File: src/rtl/mem_port_arbiter_pkg.sv
// -----------------------------------------------------------------------------
// mem_port_arbiter_pkg
//   Shared definitions for the Mini SRC memory-port arbiter:
//   - FSM state encoding (IDLE / ACCESS / WAIT / DONE)
//   - grant-owner encoding (CPU / LD)
//   - default geometry of the 512 x 32 main memory
//   - helper to size the read-latency down-counter
// -----------------------------------------------------------------------------
package mem_port_arbiter_pkg;

  // Transaction sequencer states.
  typedef enum logic [1:0] {
    ST_IDLE   = 2'd0,
    ST_ACCESS = 2'd1,
    ST_WAIT   = 2'd2,
    ST_DONE   = 2'd3
  } state_e;

  // Grant owner; bit position also matches the request/grant vector index.
  typedef enum logic {
    OWN_CPU = 1'b0,
    OWN_LD  = 1'b1
  } owner_e;

  // Default memory geometry: 512 words of 32 bits, single-cycle read.
  localparam int unsigned ADDR_W_DEF = 9;
  localparam int unsigned DATA_W_DEF = 32;
  localparam int unsigned RD_LAT_DEF = 1;

  // Width of a counter that must hold values 0 .. lat-1 (never narrower than 1).
  function automatic int unsigned cnt_width(input int unsigned lat);
    return (lat > 1) ? $clog2(lat) : 1;
  endfunction

endpackage

File: src/rtl/mem_port_arbiter_rr_arb2.sv
// -----------------------------------------------------------------------------
// rr_arb2
//   Two-way round-robin picker, purely combinational.
//   A sole requester always wins; on a tie the requester that was NOT granted
//   last wins, so two permanently-asserted requests alternate.
//
// Ports
//   req_i   [1:0]  request vector, bit 0 = CPU, bit 1 = LD
//   last_i         previous grantee (owner_e encoding: 0 = CPU, 1 = LD)
//   grant_o [1:0]  one-hot grant, all zero when nobody requests
// -----------------------------------------------------------------------------
module rr_arb2
  import mem_port_arbiter_pkg::*;
(
  input  logic [1:0] req_i,
  input  logic       last_i,
  output logic [1:0] grant_o
);

  // NOTE: combinational blocks assign every output a default before any
  // branching, so no path can leave a signal unassigned and infer a latch.
  always_comb begin
    grant_o = 2'b00;
    case (req_i)
      2'b01:   grant_o = 2'b01;
      2'b10:   grant_o = 2'b10;
      // Tie: hand the port to whoever did not have it last time.
      2'b11:   grant_o = (last_i == OWN_LD) ? 2'b01 : 2'b10;
      default: grant_o = 2'b00;
    endcase
  end

endmodule

File: src/rtl/mem_port_arbiter.sv
// -----------------------------------------------------------------------------
// mem_port_arbiter
//   Shares the single-port Mini SRC main memory between the CPU datapath
//   (MAR/MDR) and the program loader / DMA port.  Each access is a
//   multi-cycle req/done transaction sequenced by a small FSM:
//
//     IDLE -> ACCESS -> [WAIT x RD_LAT, reads only] -> DONE -> IDLE
//
//   Requests are sampled only in IDLE; the winner's we/addr/wdata are latched
//   there, so later operand changes or a dropped request do not disturb the
//   transaction in flight.  Latency from the sampling edge to done is 2 cycles
//   for a write and 2+RD_LAT cycles for a read.
//
// Parameters
//   ADDR_W  word-address width            (default 9  -> 512 words)
//   DATA_W  data width                    (default 32)
//   RD_LAT  RAM read latency in cycles    (>= 1)
//
// Ports
//   clk_i                   system clock, all state on the rising edge
//   reset_ni                asynchronous active-low reset
//   cpu_req_i/we_i/addr_i/wdata_i   CPU request + operands, held until done
//   cpu_rdata_o             CPU read data, valid while cpu_done_o = 1
//   cpu_done_o              one-cycle CPU completion pulse
//   ld_req_i/we_i/addr_i/wdata_i    loader request + operands
//   ld_rdata_o              loader read data, valid while ld_done_o = 1
//   ld_done_o               one-cycle loader completion pulse
//   ram_en_o / ram_we_o     RAM access strobe / write enable (qualified by en)
//   ram_addr_o / ram_wdata_o        RAM address / write data
//   ram_rdata_i             RAM read data, valid RD_LAT cycles after ram_en_o
//   busy_o                  1 whenever the FSM is not in IDLE
//   owner_o                 current / last grantee, 0 = CPU, 1 = LD
// -----------------------------------------------------------------------------
module mem_port_arbiter
  import mem_port_arbiter_pkg::*;
#(
  parameter int unsigned ADDR_W = ADDR_W_DEF,
  parameter int unsigned DATA_W = DATA_W_DEF,
  parameter int unsigned RD_LAT = RD_LAT_DEF
) (
  input  logic              clk_i,
  input  logic              reset_ni,
  // CPU port
  input  logic              cpu_req_i,
  input  logic              cpu_we_i,
  input  logic [ADDR_W-1:0] cpu_addr_i,
  input  logic [DATA_W-1:0] cpu_wdata_i,
  output logic [DATA_W-1:0] cpu_rdata_o,
  output logic              cpu_done_o,
  // Loader port
  input  logic              ld_req_i,
  input  logic              ld_we_i,
  input  logic [ADDR_W-1:0] ld_addr_i,
  input  logic [DATA_W-1:0] ld_wdata_i,
  output logic [DATA_W-1:0] ld_rdata_o,
  output logic              ld_done_o,
  // RAM port
  output logic              ram_en_o,
  output logic              ram_we_o,
  output logic [ADDR_W-1:0] ram_addr_o,
  output logic [DATA_W-1:0] ram_wdata_o,
  input  logic [DATA_W-1:0] ram_rdata_i,
  // Status
  output logic              busy_o,
  output logic              owner_o
);

  localparam int unsigned CNT_W = cnt_width(RD_LAT);

  // Value loaded into the WAIT down-counter; zero means "last WAIT cycle".
  localparam logic [CNT_W-1:0] WAIT_LOAD = CNT_W'(RD_LAT - 1);

  // ---------------------------------------------------------------------------
  // State
  // ---------------------------------------------------------------------------
  state_e              state_q, state_d;
  owner_e              owner_q, owner_d;      // current grantee, doubles as "last grant"
  logic                we_q, we_d;            // latched operands of the winner
  logic [ADDR_W-1:0]   addr_q, addr_d;
  logic [DATA_W-1:0]   wdata_q, wdata_d;
  logic [CNT_W-1:0]    cnt_q, cnt_d;          // remaining WAIT cycles minus one
  logic [DATA_W-1:0]   cpu_rdata_q, cpu_rdata_d;
  logic [DATA_W-1:0]   ld_rdata_q, ld_rdata_d;

  logic [1:0]          grant;

  // ---------------------------------------------------------------------------
  // Round-robin pick between the two requesters
  // ---------------------------------------------------------------------------
  rr_arb2 u_rr_arb2 (
    .req_i   ({ld_req_i, cpu_req_i}),
    .last_i  (owner_q),
    .grant_o (grant)
  );

  // ---------------------------------------------------------------------------
  // Next-state logic
  // ---------------------------------------------------------------------------
  always_comb begin
    state_d     = state_q;
    owner_d     = owner_q;
    we_d        = we_q;
    addr_d      = addr_q;
    wdata_d     = wdata_q;
    cnt_d       = cnt_q;
    cpu_rdata_d = cpu_rdata_q;
    ld_rdata_d  = ld_rdata_q;

    case (state_q)
      ST_IDLE: begin
        // Only IDLE looks at the request lines; the winner's operands are
        // frozen here for the whole transaction.
        if (grant[OWN_LD]) begin
          owner_d = OWN_LD;
          we_d    = ld_we_i;
          addr_d  = ld_addr_i;
          wdata_d = ld_wdata_i;
          state_d = ST_ACCESS;
        end else if (grant[OWN_CPU]) begin
          owner_d = OWN_CPU;
          we_d    = cpu_we_i;
          addr_d  = cpu_addr_i;
          wdata_d = cpu_wdata_i;
          state_d = ST_ACCESS;
        end
      end

      ST_ACCESS: begin
        if (we_q) begin
          state_d = ST_DONE;
        end else begin
          cnt_d   = WAIT_LOAD;
          state_d = ST_WAIT;
        end
      end

      ST_WAIT: begin
        if (cnt_q == '0) begin
          // Read data is valid on exactly this cycle; capture it for the
          // winner only, the other port's register keeps its old contents.
          if (owner_q == OWN_LD) begin
            ld_rdata_d  = ram_rdata_i;
          end else begin
            cpu_rdata_d = ram_rdata_i;
          end
          state_d = ST_DONE;
        end else begin
          cnt_d = cnt_q - 1'b1;
        end
      end

      ST_DONE: begin
        state_d = ST_IDLE;
      end

      default: begin
        state_d = ST_IDLE;
      end
    endcase
  end

  // ---------------------------------------------------------------------------
  // State registers
  // ---------------------------------------------------------------------------
  // NOTE: sequential state uses non-blocking assignments so every register
  // samples its _d value from before the edge, independent of statement order.
  always_ff @(posedge clk_i or negedge reset_ni) begin
    if (!reset_ni) begin
      state_q     <= ST_IDLE;
      owner_q     <= OWN_LD;        // CPU wins the first tie after reset
      we_q        <= 1'b0;
      addr_q      <= '0;
      wdata_q     <= '0;
      cnt_q       <= '0;
      cpu_rdata_q <= '0;
      ld_rdata_q  <= '0;
    end else begin
      state_q     <= state_d;
      owner_q     <= owner_d;
      we_q        <= we_d;
      addr_q      <= addr_d;
      wdata_q     <= wdata_d;
      cnt_q       <= cnt_d;
      cpu_rdata_q <= cpu_rdata_d;
      ld_rdata_q  <= ld_rdata_d;
    end
  end

  // ---------------------------------------------------------------------------
  // Outputs: decoded straight from registers, so an asynchronous reset drops
  // ram_en/ram_we and the done pulses immediately.
  // ---------------------------------------------------------------------------
  assign ram_en_o    = (state_q == ST_ACCESS);
  assign ram_we_o    = (state_q == ST_ACCESS) && we_q;
  assign ram_addr_o  = addr_q;
  assign ram_wdata_o = wdata_q;

  assign cpu_done_o  = (state_q == ST_DONE) && (owner_q == OWN_CPU);
  assign ld_done_o   = (state_q == ST_DONE) && (owner_q == OWN_LD);
  assign cpu_rdata_o = cpu_rdata_q;
  assign ld_rdata_o  = ld_rdata_q;

  assign busy_o      = (state_q != ST_IDLE);
  assign owner_o     = owner_q;

endmodule
File: config.mk
export PLATFORM = ihp-sg13g2
export DESIGN_NAME = mem_port_arbiter
export DESIGN_NICKNAME = d
export VERILOG_FILES = /design/src/rtl/mem_port_arbiter_pkg.sv /design/src/rtl/mem_port_arbiter_rr_arb2.sv /design/src/rtl/mem_port_arbiter.sv
export SDC_FILE = /design/constraint.sdc
export NUM_CORES = 1
export LEC_CHECK = 0
export ABC_AREA = 1
export BUFFER_PORTS_ARGS = -buffer_cell sg13g2_buf_2
export CAP_MARGIN = 30
export CORE_MARGIN = 35
export CORE_UTILIZATION = 54
export DETAILED_ROUTE_END_ITERATION = 6
export GPL_ROUTABILITY_DRIVEN = 0
export HOLD_SLACK_MARGIN = 0.15
export PLACE_DENSITY = 0.88
export REMOVE_ABC_BUFFERS = 1
export SETUP_SLACK_MARGIN = 0.5
export SLEW_MARGIN = 20
export SYNTH_ARGS = -nofsm -noshare
export SYNTH_HDL_FRONTEND = slang
export SYNTH_SLANG_ARGS = --single-unit
File: constraint.sdc
create_clock -name clk_i -period 2 [get_ports clk_i]
set_clock_uncertainty 0.05 [all_clocks]
set_input_delay 0.6 -clock clk_i [delete_from_list [all_inputs] [get_ports clk_i]]
set_output_delay 0.6 -clock clk_i [all_outputs]
set_load 0.005 [all_outputs]
==> reports/results.txt, run 1 <==
result of the run: finished, violations left
failing checks: fanout limit
max-fanout violation count: 1
floorplan core area: 17270 um2
Internal Dissipation: 6.214 mW
peak fanout along the critical path: 5
Clk network pwr share: 0.129
final hold viol count: 0
total negative setup slack: 0 ns
Post-Route WL: 26.09 mm
clock root cell: buf_4
area of placed instances: 11680 um2
sinks on the clock net: 109
die height: 204.5 um
Cell Chain, Critical Path: inv_4, nor3_1, buf_2
Post-Synthesis Mean Instance Area: 15.66 um2
vias: 4788
setup repair after global routing missed its margin: true
number of cells produced by synthesis: 624
global router's overall resource usage: 0.08057
fmax: 681.3 MHz
post-placement worst setup slack: 0.3494 ns
P per Cell Area: 699.4 nW/um2
total of warnings raised by yosys: 1
detailed placer's ending HPWL: 22.26 mm
sw frac: 0.2693
Worst Setup EP: cpu_done_o
stage delay of the slowest cell on the critical path: 0.21 ns
Routed Antenna Nets: 0
power share of the combinational group: 0.303
share of power burned in registers: 0.567
Least-Margin Pin Slew: 0.2478 ns
register clock-pin slew on the reported worst setup and hold paths: 0.04 ns
most common cell after layout, fill and taps aside: buf_2
depth of the most critical reg-to-reg path: 9
Die Outline Area: 41830 um2
switching power total: 2.290 mW
Reg-to-Reg End: ram_wdata_o[21]
Worst Setup Start Kind: flip-flop
antenna diode count: 0
post-route DRC violation count: 0
count of TritonRoute iterations in the first routing pass: 4
Crit Reg-Reg Startpoint: state_q[0]
reg-to-reg slack, setup: 0.67 ns
total of fill cells in the finished design: 833
I/O pin cnt: 231
Overflow after GRT: 0
pin count of the biggest net entering global routing: 17
total CTS buffers: 17
post-route design area: 12160 um2
via count of the first global-routing pass: 5024
largest vdd supply drop: 8.136 mV
quantity of hold-fixing buffers added after cts: 0
global-route wire length before repair: 37.40 mm
antenna violations before repair: 0
number of rows in the core area: 34
DRT iter0 DRCs: 280
commonest non-fill, non-tap cells in the layout: buf_2 (234), nand2_1 (154), inv_1 (119)
fin. max-slew vios: 0
leakage power figure: 400.9 nW
summed instance area of the synthesized netlist: 9774 um2
final critical delay including setup and external delays: 1.468 ns
clock tree from TritonCTS: built
Starting Density: 0.5659
chip width: 204.5 um
post-route fraction of the period consumed by the critical path: 0.7339
Avg WL per Cell: 28.51 um
#FFs+latches synth: 109
register area share after synthesis: 0.5463
final worst setup slack: 0.5323 ns
Setup-failing EPs final: 0
Clock Latency Late Sink: 0.33 ns
Critical Path Start: owner_o
CTS max path bufs: 2
required time of the worst setup path: 1.35 ns
number of maximum-capacitance violations: 0
Area Overhead vs Synth: 24.41%
per-cell via count in the routed design: 5.233
type of element capturing the critical path: primary output
Well-Tap Cells: 0
count of cell types in the netlist: 20
Critical Path AT: 0.82 ns
share of layout cells above drive strength 1: 0.3366
number of levels in the clock H-tree: 4
number of nets at the end of the flow: 1034
CP max stage cell: dfrbpq_2
normalized max-slew margin: 0.9012
IO buf count: 230
startpoint-to-endpoint class of the critical path: reg -> out
Hold Path Class: reg -> reg
-- worst min-delay path by stage --
stage,startpoint,slack [ns],cells after the start,to
final,cpu_rdata_o[9],0.24,2,cpu_rdata_o[9]
after global routing,ld_rdata_o[11],0.25,2,ld_rdata_o[11]
after CTS,ld_rdata_o[29],0.24,2,ld_rdata_o[29]
after detailed placement,ld_rdata_o[29],0.23,2,ld_rdata_o[29]
after global placement,ld_rdata_o[29],0.23,2,ld_rdata_o[29]
after floorplan,we_q,0.22,2,we_q
-- through the flow --
step,power [mW],hold WS (ns),instances,utilization
3_3_place_gp,7.290,0.2263,890,0.6762
2_1_floorplan,5.814,0.2193,586,-
6_report,8.504,0.2390,915,0.7040
5_1_grt,8.975,0.2488,915,0.7040
4_1_cts,8.527,0.2412,912,0.7013
3_5_place_dp,7.385,0.2301,890,0.6762
-- metal layers --
metal / vias to the layer above / GRT usage / part of all wire / wire length, um
Metal5: - / 0 / 0 / 0
Metal4: 0 / 0 / 0.014 / 355
Metal3: 55 / 0.1572 / 0.54 / 14140
Metal2: 2163 / 0.1649 / 0.44 / 11590
Metal1: 2570 / - / - / -
-- cell type report --
| type | count | area, um2 | area share |
|---|---|---|---|
| Sequential cell | 109 | 5345 | 0.4396 |
| Multi-Input combinational cell | 355 | 3023 | 0.2486 |
| Timing Repair Buffer | 309 | 2691 | 0.2213 |
| Inverter | 122 | 693.1 | 0.05700 |
| Clock buffer | 17 | 391.9 | 0.03223 |
| Clock inverter | 3 | 16.33 | 0.001343 |
-- power by group through the flow --
stage                     sequential [mW]  clock (mW)  combinational, mW
after floorplan                      4.79           0               1.02
after global placement               4.81           0               2.48
after detailed placement             4.83           0               2.55
after CTS                            4.82        1.13               2.58
after global routing                 4.89        1.20               2.89
final                                4.82        1.10               2.58
-- flip-flops by register name, indices dropped and copies added, names as in the netlist --
signal / cells
ram_wdata_o: 32
state_q: 2
we_q: 1
ram_addr_o: 9
cpu_rdata_o: 32
owner_o: 1
ld_rdata_o: 32
-- cells by family after synthesis --
group | share of synthesized area
AOI/OAI and AO/OA | 0.06126
DFF | 0.5463
and+or+nand+nor | 0.2473
buffers and inverters | 0.1452
-- repair_timing --
action                                  in CTS  in global routing
pin swaps                                    0                  2
gates resized for setup                      5                  5
endpoints found under the setup margin       3                  3
setup buffers                                2                  3
-- cell usage after synthesis, drive strengths merged --
cell,n,share of area
a21oi,2,0.0019
nor3,2,0.0019
nor2b,1,0.00093
nand3,84,0.078
nand2b,1,0.00093
dfrbpq,109,0.55
buf,38,0.075
nor2,7,0.0067
o21ai,64,0.059
inv,122,0.070
nand2,194,0.16
-- worst max-delay path, delay by kind of cell (launching register included) --
family	cells	cell delay (ns)
flops	1	0.21
buf+inv	2	0.15
simple gates	1	0.12
No activity file was read; power rests on OpenSTA's default activity.
==> run 2: changes to the inputs <==
--- a/config.mk
+++ b/config.mk
@@ -5,15 +5,15 @@
 export SDC_FILE = /design/constraint.sdc
 export NUM_CORES = 1
 export LEC_CHECK = 0
-export ABC_AREA = 1
+export ABC_AREA = 0
 export BUFFER_PORTS_ARGS = -buffer_cell sg13g2_buf_2
 export CAP_MARGIN = 30
 export CORE_MARGIN = 35
-export CORE_UTILIZATION = 54
+export CORE_UTILIZATION = 50
 export DETAILED_ROUTE_END_ITERATION = 6
 export GPL_ROUTABILITY_DRIVEN = 0
 export HOLD_SLACK_MARGIN = 0.15
-export PLACE_DENSITY = 0.88
+export PLACE_DENSITY = 0.82
 export REMOVE_ABC_BUFFERS = 1
 export SETUP_SLACK_MARGIN = 0.5
 export SLEW_MARGIN = 20
==> constraint.sdc (replaced) <==
create_clock -name clk_i -period 1.5 [get_ports clk_i]
set_clock_uncertainty 0.05 [all_clocks]
set_input_delay 0.45 -clock clk_i [delete_from_list [all_inputs] [get_ports clk_i]]
set_output_delay 0.45 -clock clk_i [all_outputs]
set_load 0.005 [all_outputs]
==> reports/results.txt, run 2 <==
CTS max path bufs: 2 (unchanged)
Setup-failing EPs final: 0 (unchanged)
Area Overhead vs Synth: 51.15%
count of cell types in the netlist: 26 (+30%)
share of layout cells above drive strength 1: 0.4163 (+0.07968)
Overflow after GRT: 0 (unchanged)
number of rows in the core area: 35 (+2.9%)
Avg WL per Cell: 37.16 um (+30%)
Final Instance Count excl. Fillers: 896 (-2.1%)
top-count cell post-synth: dfrbpq_1
I/O pin cnt: 231 (unchanged)
number of levels in the clock H-tree: 4 (unchanged)
most common cell after layout, fill and taps aside: buf_2
detailed placer's ending HPWL: 23.78 mm (+6.8%)
CP max stage cell: dfrbpq_2
combined area of the multi-input logic cells: 3473 um2 (+15%)
crit-path leading delay family: simple AND/OR/NAND/NOR gates
Hold Path Class: in -> reg
normalized max-slew margin: 0.8983 (-0.002919)
Die Outline Area: 43150 um2 (+3.2%)
count of TritonRoute iterations in the first routing pass: 4 (unchanged)
Post-Route WL: 33.30 mm (+28%)
setup repair after global routing missed its margin: true
global-route wire length before repair: 44.11 mm (+18%)
type of element capturing the critical path: primary output
IO buf count: 230 (unchanged)
total CTS buffers: 17 (unchanged)
post-route DRC violation count: 0 (unchanged)
Routed Antenna Nets: 0 (unchanged)
failing checks: fanout limit
clock root cell: buf_4
number of nets at the end of the flow: 1015 (-1.8%)
fin. max-slew vios: 0 (unchanged)
Buf/Inv on CP: 1 (-1)
quantity of hold-fixing buffers added after cts: 0 (unchanged)
Worst Setup Start Kind: flip-flop
Cell Chain, Critical Path: nor2b_2, and2_1, buf_2
per-cell via count in the routed design: 6.201 (+19%)
die height: 207.7 um (+1.6%)
Cell Count Post-Placement: 733 (-18%)
Least-Margin Pin Slew: 0.2551 ns (+0.007320 ns)
pin count of the biggest net entering global routing: 17 (unchanged)
leakage power figure: 394.1 nW (-1.7%)
Starting Density: 0.5223 (-0.04358)
global router's overall resource usage: 0.09324 (+0.01268)
stage delay of the slowest cell on the critical path: 0.21 ns (about the same)
antenna diode count: 0 (unchanged)
result of the run: finished, violations left
final hold viol count: 0 (unchanged)
most area-consuming cells after synthesis: dfrbpq_1 (56%), mux2_1 (12%), a21oi_1 (8.0%), a221oi_1 (6.4%), o21ai_1 (4.2%)
number of maximum-capacitance violations: 0 (unchanged)
final critical delay including setup and external delays: 1.332 ns
max-fanout violation count: 1 (unchanged)
startpoint-to-endpoint class of the critical path: reg -> out
fmax: 750.5 MHz
summed instance area of the synthesized netlist: 9486 um2 (-3.0%)
peak fanout along the critical path: 5 (unchanged)
portion of synthesized cell area occupied by the leading cell type: 0.5629 (+0.01662)
most common flop cell mapped by yosys: dfrbpq_1
largest vdd supply drop: 10.97 mV (+35%)
most frequent cells after synthesis: dfrbpq_1 (109), a21oi_1 (84), mux2_1 (62)
Well-Tap Cells: 0 (unchanged)
sinks on the clock net: 109 (unchanged)
number of cells produced by synthesis: 456 (-27%)
clock tree from TritonCTS: built
vias: 5556 (+16%)
cell taking the most area after synthesis: dfrbpq_1
floorplan core area: 18160 um2 (+5.1%)
commonest non-fill, non-tap cells in the layout: buf_2 (223), buf_1 (176), a21oi_1 (84)
register cell area after layout: 5429 um2 (+1.6%)
#FFs+latches synth: 109 (unchanged)
P per Cell Area: 983.4 nW/um2 (+41%)
antenna violations before repair: 0 (unchanged)
Post-Synthesis Mean Instance Area: 20.80 um2 (+33%)
register clock-pin slew on the reported worst setup and hold paths: 0.04 ns (about the same)
required time of the worst setup path: 1.00 ns (-0.35 ns)
via count of the first global-routing pass: 5417 (+7.8%)
post-route fraction of the period consumed by the critical path: 0.8883
total of warnings raised by yosys: 1 (unchanged)
final worst setup slack: 0.1675 ns (-0.3647 ns)
Clock Latency Late Sink: 0.33 ns (about the same)
DRT iter0 DRCs: 405 (+45%)
chip width: 207.7 um (+1.6%)
Critical Path AT: 0.83 ns (about the same)
post-placement worst setup slack: 0.1051 ns (-0.2443 ns)
total of fill cells in the finished design: 637 (-24%)
register area share after synthesis: 0.5629 (+0.01662)
## run 2: cell types whose count changed in the layout (fill, tap and decap cells not counted), sizes merged, moves of 2 or more
cell    previous run  this run
inv              125         9
buf              326       489
and3               0         2
nor2               7         1
a221oi             0        42
nand3             84         0
and2               0        43
nand2            194         1
mux2               0        64
a21oi              2        84
o21ai             64        44
## run 2: worst min-delay path, cell delays in order
cell and delay (ns):
buf_2 0.06, o21ai_1 0.04, a21oi_1 0.05
## run 2: power breakdown
part / switching, mW / internal [mW]
logic: 2.38 / 3.50
registers: 0.630 / 6.05
clock network: 0.730 / 0.812
total: 3.74 / 10.4
## run 2: cells by family (layout without fill, tap and decap cells)
| group | after synthesis | after routing | synth area share |
|---|---|---|---|
| buf+inv | 58 | 498 | 0.07230 |
| compound gates | 171 | 171 | 0.1878 |
| xor+xnor | 1 | 1 | 0.001530 |
| flops | 109 | 109 | 0.5629 |
| simple gates | 53 | 53 | 0.05260 |
| mux | 64 | 64 | 0.1228 |
## run 2: repair_timing
item / CTS / global route
gates resized for setup: 95 / 77
setup endpoints to repair: 209 / 216
pin swaps: 52 / 21
gates cloned: 0 / 0
setup buffers: 104 / 39
## run 2: cell type report
type | instances | area share
inverter | 6 | 0.004050
clock buffer | 17 | 0.02733
sequential | 109 | 0.3786
multi-input combinational | 289 | 0.2422
timing repair buffer | 472 | 0.3466
clock inverter | 3 | 0.001139
## run 2: through the flow
stage / util / total power, mW / TNS [ns] / area [um2] / hold WS [ns]
after floorplan: - / 8.008 / -24.78 / 8852 / 0.2189
after global placement: 0.6483 / 10.10 / 0 / 11770 / 0.2245
after detailed placement: 0.6487 / 10.24 / 0 / 11780 / 0.2277
after CTS: 0.7442 / 12.98 / 0 / 13520 / 0.2231
after global routing: 0.7894 / 14.72 / 0 / 14340 / 0.2092
final: 0.7894 / 14.10 / 0 / 14340 / 0.2421
## run 2: layer usage
metal	vias up	GRT usage	wire length (um)
Metal4	2	0.0002041	1143
Metal2	2718	0.2182	16310
Metal1	2637	-	-
Metal3	199	0.1602	15810
Metal5	-	0	24
## run 2: final timing paths
check / startpoint / to / slack, ns / cells after the start
setup / recovery: state_q[0] / ram_we_o / 0.17 / 3
hold / removal: cpu_wdata_i[19] / ram_wdata_o[19] / 0.24 / 3
setup reg to reg: owner_o / ram_wdata_o[23] / 0.31 / 7
hold reg to reg: ram_wdata_o[30] / ram_wdata_o[30] / 0.25 / 2
max in group asynchronous: reset_ni / cpu_rdata_o[26] / 0.63 / 3
min in group asynchronous: reset_ni / cpu_rdata_o[4] / 0.45 / 2
==> run 3: changes to the inputs <==
--- a/config.mk
+++ b/config.mk
@@ -5,11 +5,13 @@
 export SDC_FILE = /design/constraint.sdc
 export NUM_CORES = 1
 export LEC_CHECK = 0
-export ABC_AREA = 0
+export ABC_AREA = 1
 export BUFFER_PORTS_ARGS = -buffer_cell sg13g2_buf_2
 export CAP_MARGIN = 30
+export CORE_ASPECT_RATIO = 1.2
 export CORE_MARGIN = 35
 export CORE_UTILIZATION = 50
+export CTS_CLUSTER_DIAMETER = 50
 export DETAILED_ROUTE_END_ITERATION = 6
 export GPL_ROUTABILITY_DRIVEN = 0
 export HOLD_SLACK_MARGIN = 0.15
==> reports/results.txt, run 3 (synthesis gave the netlist of run 1 again) <==
share of layout cells above drive strength 1: 0.4134 (-0.002851)
result of the run: finished, violations left
max-fanout violation count: 1 (unchanged)
floorplan core area: 18750 um2 (+3.2%)
detailed placer's ending HPWL: 22.56 mm (-5.1%)
Overflow after GRT: 0 (unchanged)
number of rows in the core area: 39 (+11%)
Hold WS: 0.2440 ns (+0.001919 ns)
combined area of the multi-input logic cells: 3141 um2 (-9.6%)
Setup-failing EPs final: 0 (unchanged)
commonest non-fill, non-tap cells in the layout: buf_2 (208), buf_1 (177), nand2_1 (128)
Area Overhead vs Synth: 60.70%
final hold viol count: 0 (unchanged)
via count of the first global-routing pass: 5522 (+1.9%)
pin count of the biggest net entering global routing: 17 (unchanged)
required time of the worst setup path: 1.62 ns (+0.62 ns)
Worst Setup Start Kind: flip-flop
global-route wire length before repair: 42.31 mm (-4.1%)
Starting Density: 0.5212 (-0.001039)
chip width: 197.6 um (-4.9%)
P per Cell Area: 1011 nW/um2 (+2.8%)
antenna diode count: 0 (unchanged)
Critical Path AT: 1.55 ns (+0.72 ns)
per-cell via count in the routed design: 5.715 (-7.8%)
global router's overall resource usage: 0.08737 (-0.005874)
startpoint-to-endpoint class of the critical path: reg -> reg
crit-path leading delay family: buffers and inverters
Least-Margin Pin Slew: 0.2643 ns (+0.009164 ns)
quantity of hold-fixing buffers added after cts: 0 (unchanged)
Hold Path Class: reg -> reg
Cell Chain, Critical Path: buf_8, nor2_2, buf_1, buf_1, buf_1, buf_1, buf_1, buf_1, buf_1, buf_1, buf_1, buf_1, buf_1, buf_1, a21oi_1
number of nets at the end of the flow: 1205 (+19%)
most numerous cell on the critical path: buf_1
CTS max path bufs: 2 (unchanged)
failing checks: fanout limit
CP max stage cell: dfrbpq_2
die height: 223.2 um (+7.4%)
total CTS buffers: 17 (unchanged)
sinks on the clock net: 109 (unchanged)
Die Outline Area: 44100 um2 (+2.2%)
post-route DRC violation count: 0 (unchanged)
final critical delay including setup and external delays: 1.430 ns (+0.09790 ns)
fin. max-slew vios: 0 (unchanged)
Avg WL per Cell: 32.55 um (-12%)
normalized max-slew margin: 0.8946 (-0.003655)
DRT iter0 DRCs: 486 (+20%)
number of maximum-capacitance violations: 0 (unchanged)
peak fanout along the critical path: 2 (-3)
register cell area after layout: 5425 um2 (about the same)
Post-Route WL: 35.35 mm (+6.2%)
I/O pin cnt: 231 (unchanged)
antenna violations before repair: 0 (unchanged)
register clock-pin slew on the reported worst setup and hold paths: 0.03 ns (about the same)
stage delay of the slowest cell on the critical path: 0.20 ns (about the same)
fmax: 699.1 MHz (-6.8%)
most common cell after layout, fill and taps aside: buf_2
count of TritonRoute iterations in the first routing pass: 5 (+1)
leakage power figure: 383.7 nW (-2.7%)
Routed Antenna Nets: 0 (unchanged)
IO buf count: 230 (unchanged)
type of element capturing the critical path: flip-flop
setup repair after global routing missed its margin: true
post-placement worst setup slack: 0.09537 ns (-0.009736 ns)
clock root cell: buf_8
vias: 6207 (+12%)
final worst setup slack: 0.06963 ns (-0.09790 ns)
post-route fraction of the period consumed by the critical path: 0.9536 (+0.06526)
Buf/Inv on CP: 13 (+12)
largest vdd supply drop: 25.36 mV (+130%)
total of fill cells in the finished design: 579 (-9.1%)
number of levels in the clock H-tree: 4 (unchanged)
Well-Tap Cells: 0 (unchanged)
clock tree from TritonCTS: built
Clock Latency Late Sink: 0.29 ns (-0.04 ns)
-- run 3: path summary, 6_finish.rpt --
check / start / to / slack [ns] / depth (start not counted)
worst max-delay path: state_q[0] / state_q[0] / 0.07 / 15
worst min-delay path: ld_rdata_o[26] / ld_rdata_o[26] / 0.24 / 2
worst max register to register: state_q[0] / state_q[0] / 0.07 / 15
worst min register to register: ld_rdata_o[26] / ld_rdata_o[26] / 0.24 / 2
max in group asynchronous: reset_ni / ld_rdata_o[4] / 0.63 / 3
min in group asynchronous: reset_ni / ram_wdata_o[10] / 0.36 / 1
-- run 3: cell type report --
cell class	count	area share
clock buffer	17	0.04771
clock inverter	3	0.001040
inverter	122	0.04540
multi-input combinational	355	0.2000
sequential	109	0.3454
timing repair buffer	480	0.3605
-- run 3: through the flow --
step	area (um2)	setup TNS, ns	std cells	power, mW	utilization
after floorplan	9041	-11.25	586	7.752	-
after global placement	11840	0	895	9.839	0.6315
final	15710	0	1086	15.88	0.8376
after CTS	14020	0	1041	13.60	0.7477
after detailed placement	11840	0	895	9.975	0.6315
after global routing	15710	0	1086	16.51	0.8376
-- run 3: where the power goes --
part	total, mW	switching (mW)	internal, mW
sequential	6.69	0.631	6.06
clock	2.46	0.862	1.60
combinational	6.73	2.86	3.87
total	15.9	4.36	11.5
-- run 3: tightest hold or removal path: stages (launching register included) --
cell      delay, ns
dfrbpq_1       0.17
nand2_1        0.04
o21ai_1        0.04
-- run 3: per-layer routing --
layer / wire (um) / track usage / part of all wire / vias up
Metal3: 16010 / 0.1493 / 0.45 / 296
Metal1: - / - / - / 2916
Metal2: 17640 / 0.2032 / 0.50 / 2995
Metal4: 1703 / 0.002915 / 0.048 / 0
Metal5: 0 / 0 / 0 / -
-- run 3: timing repair --
action | 4_1_cts | 5_1_grt
setup buffers | 126 | 45
gates resized for setup | 78 | 164
pin swaps | 22 | 56
setup endpoints to repair | 205 | 209
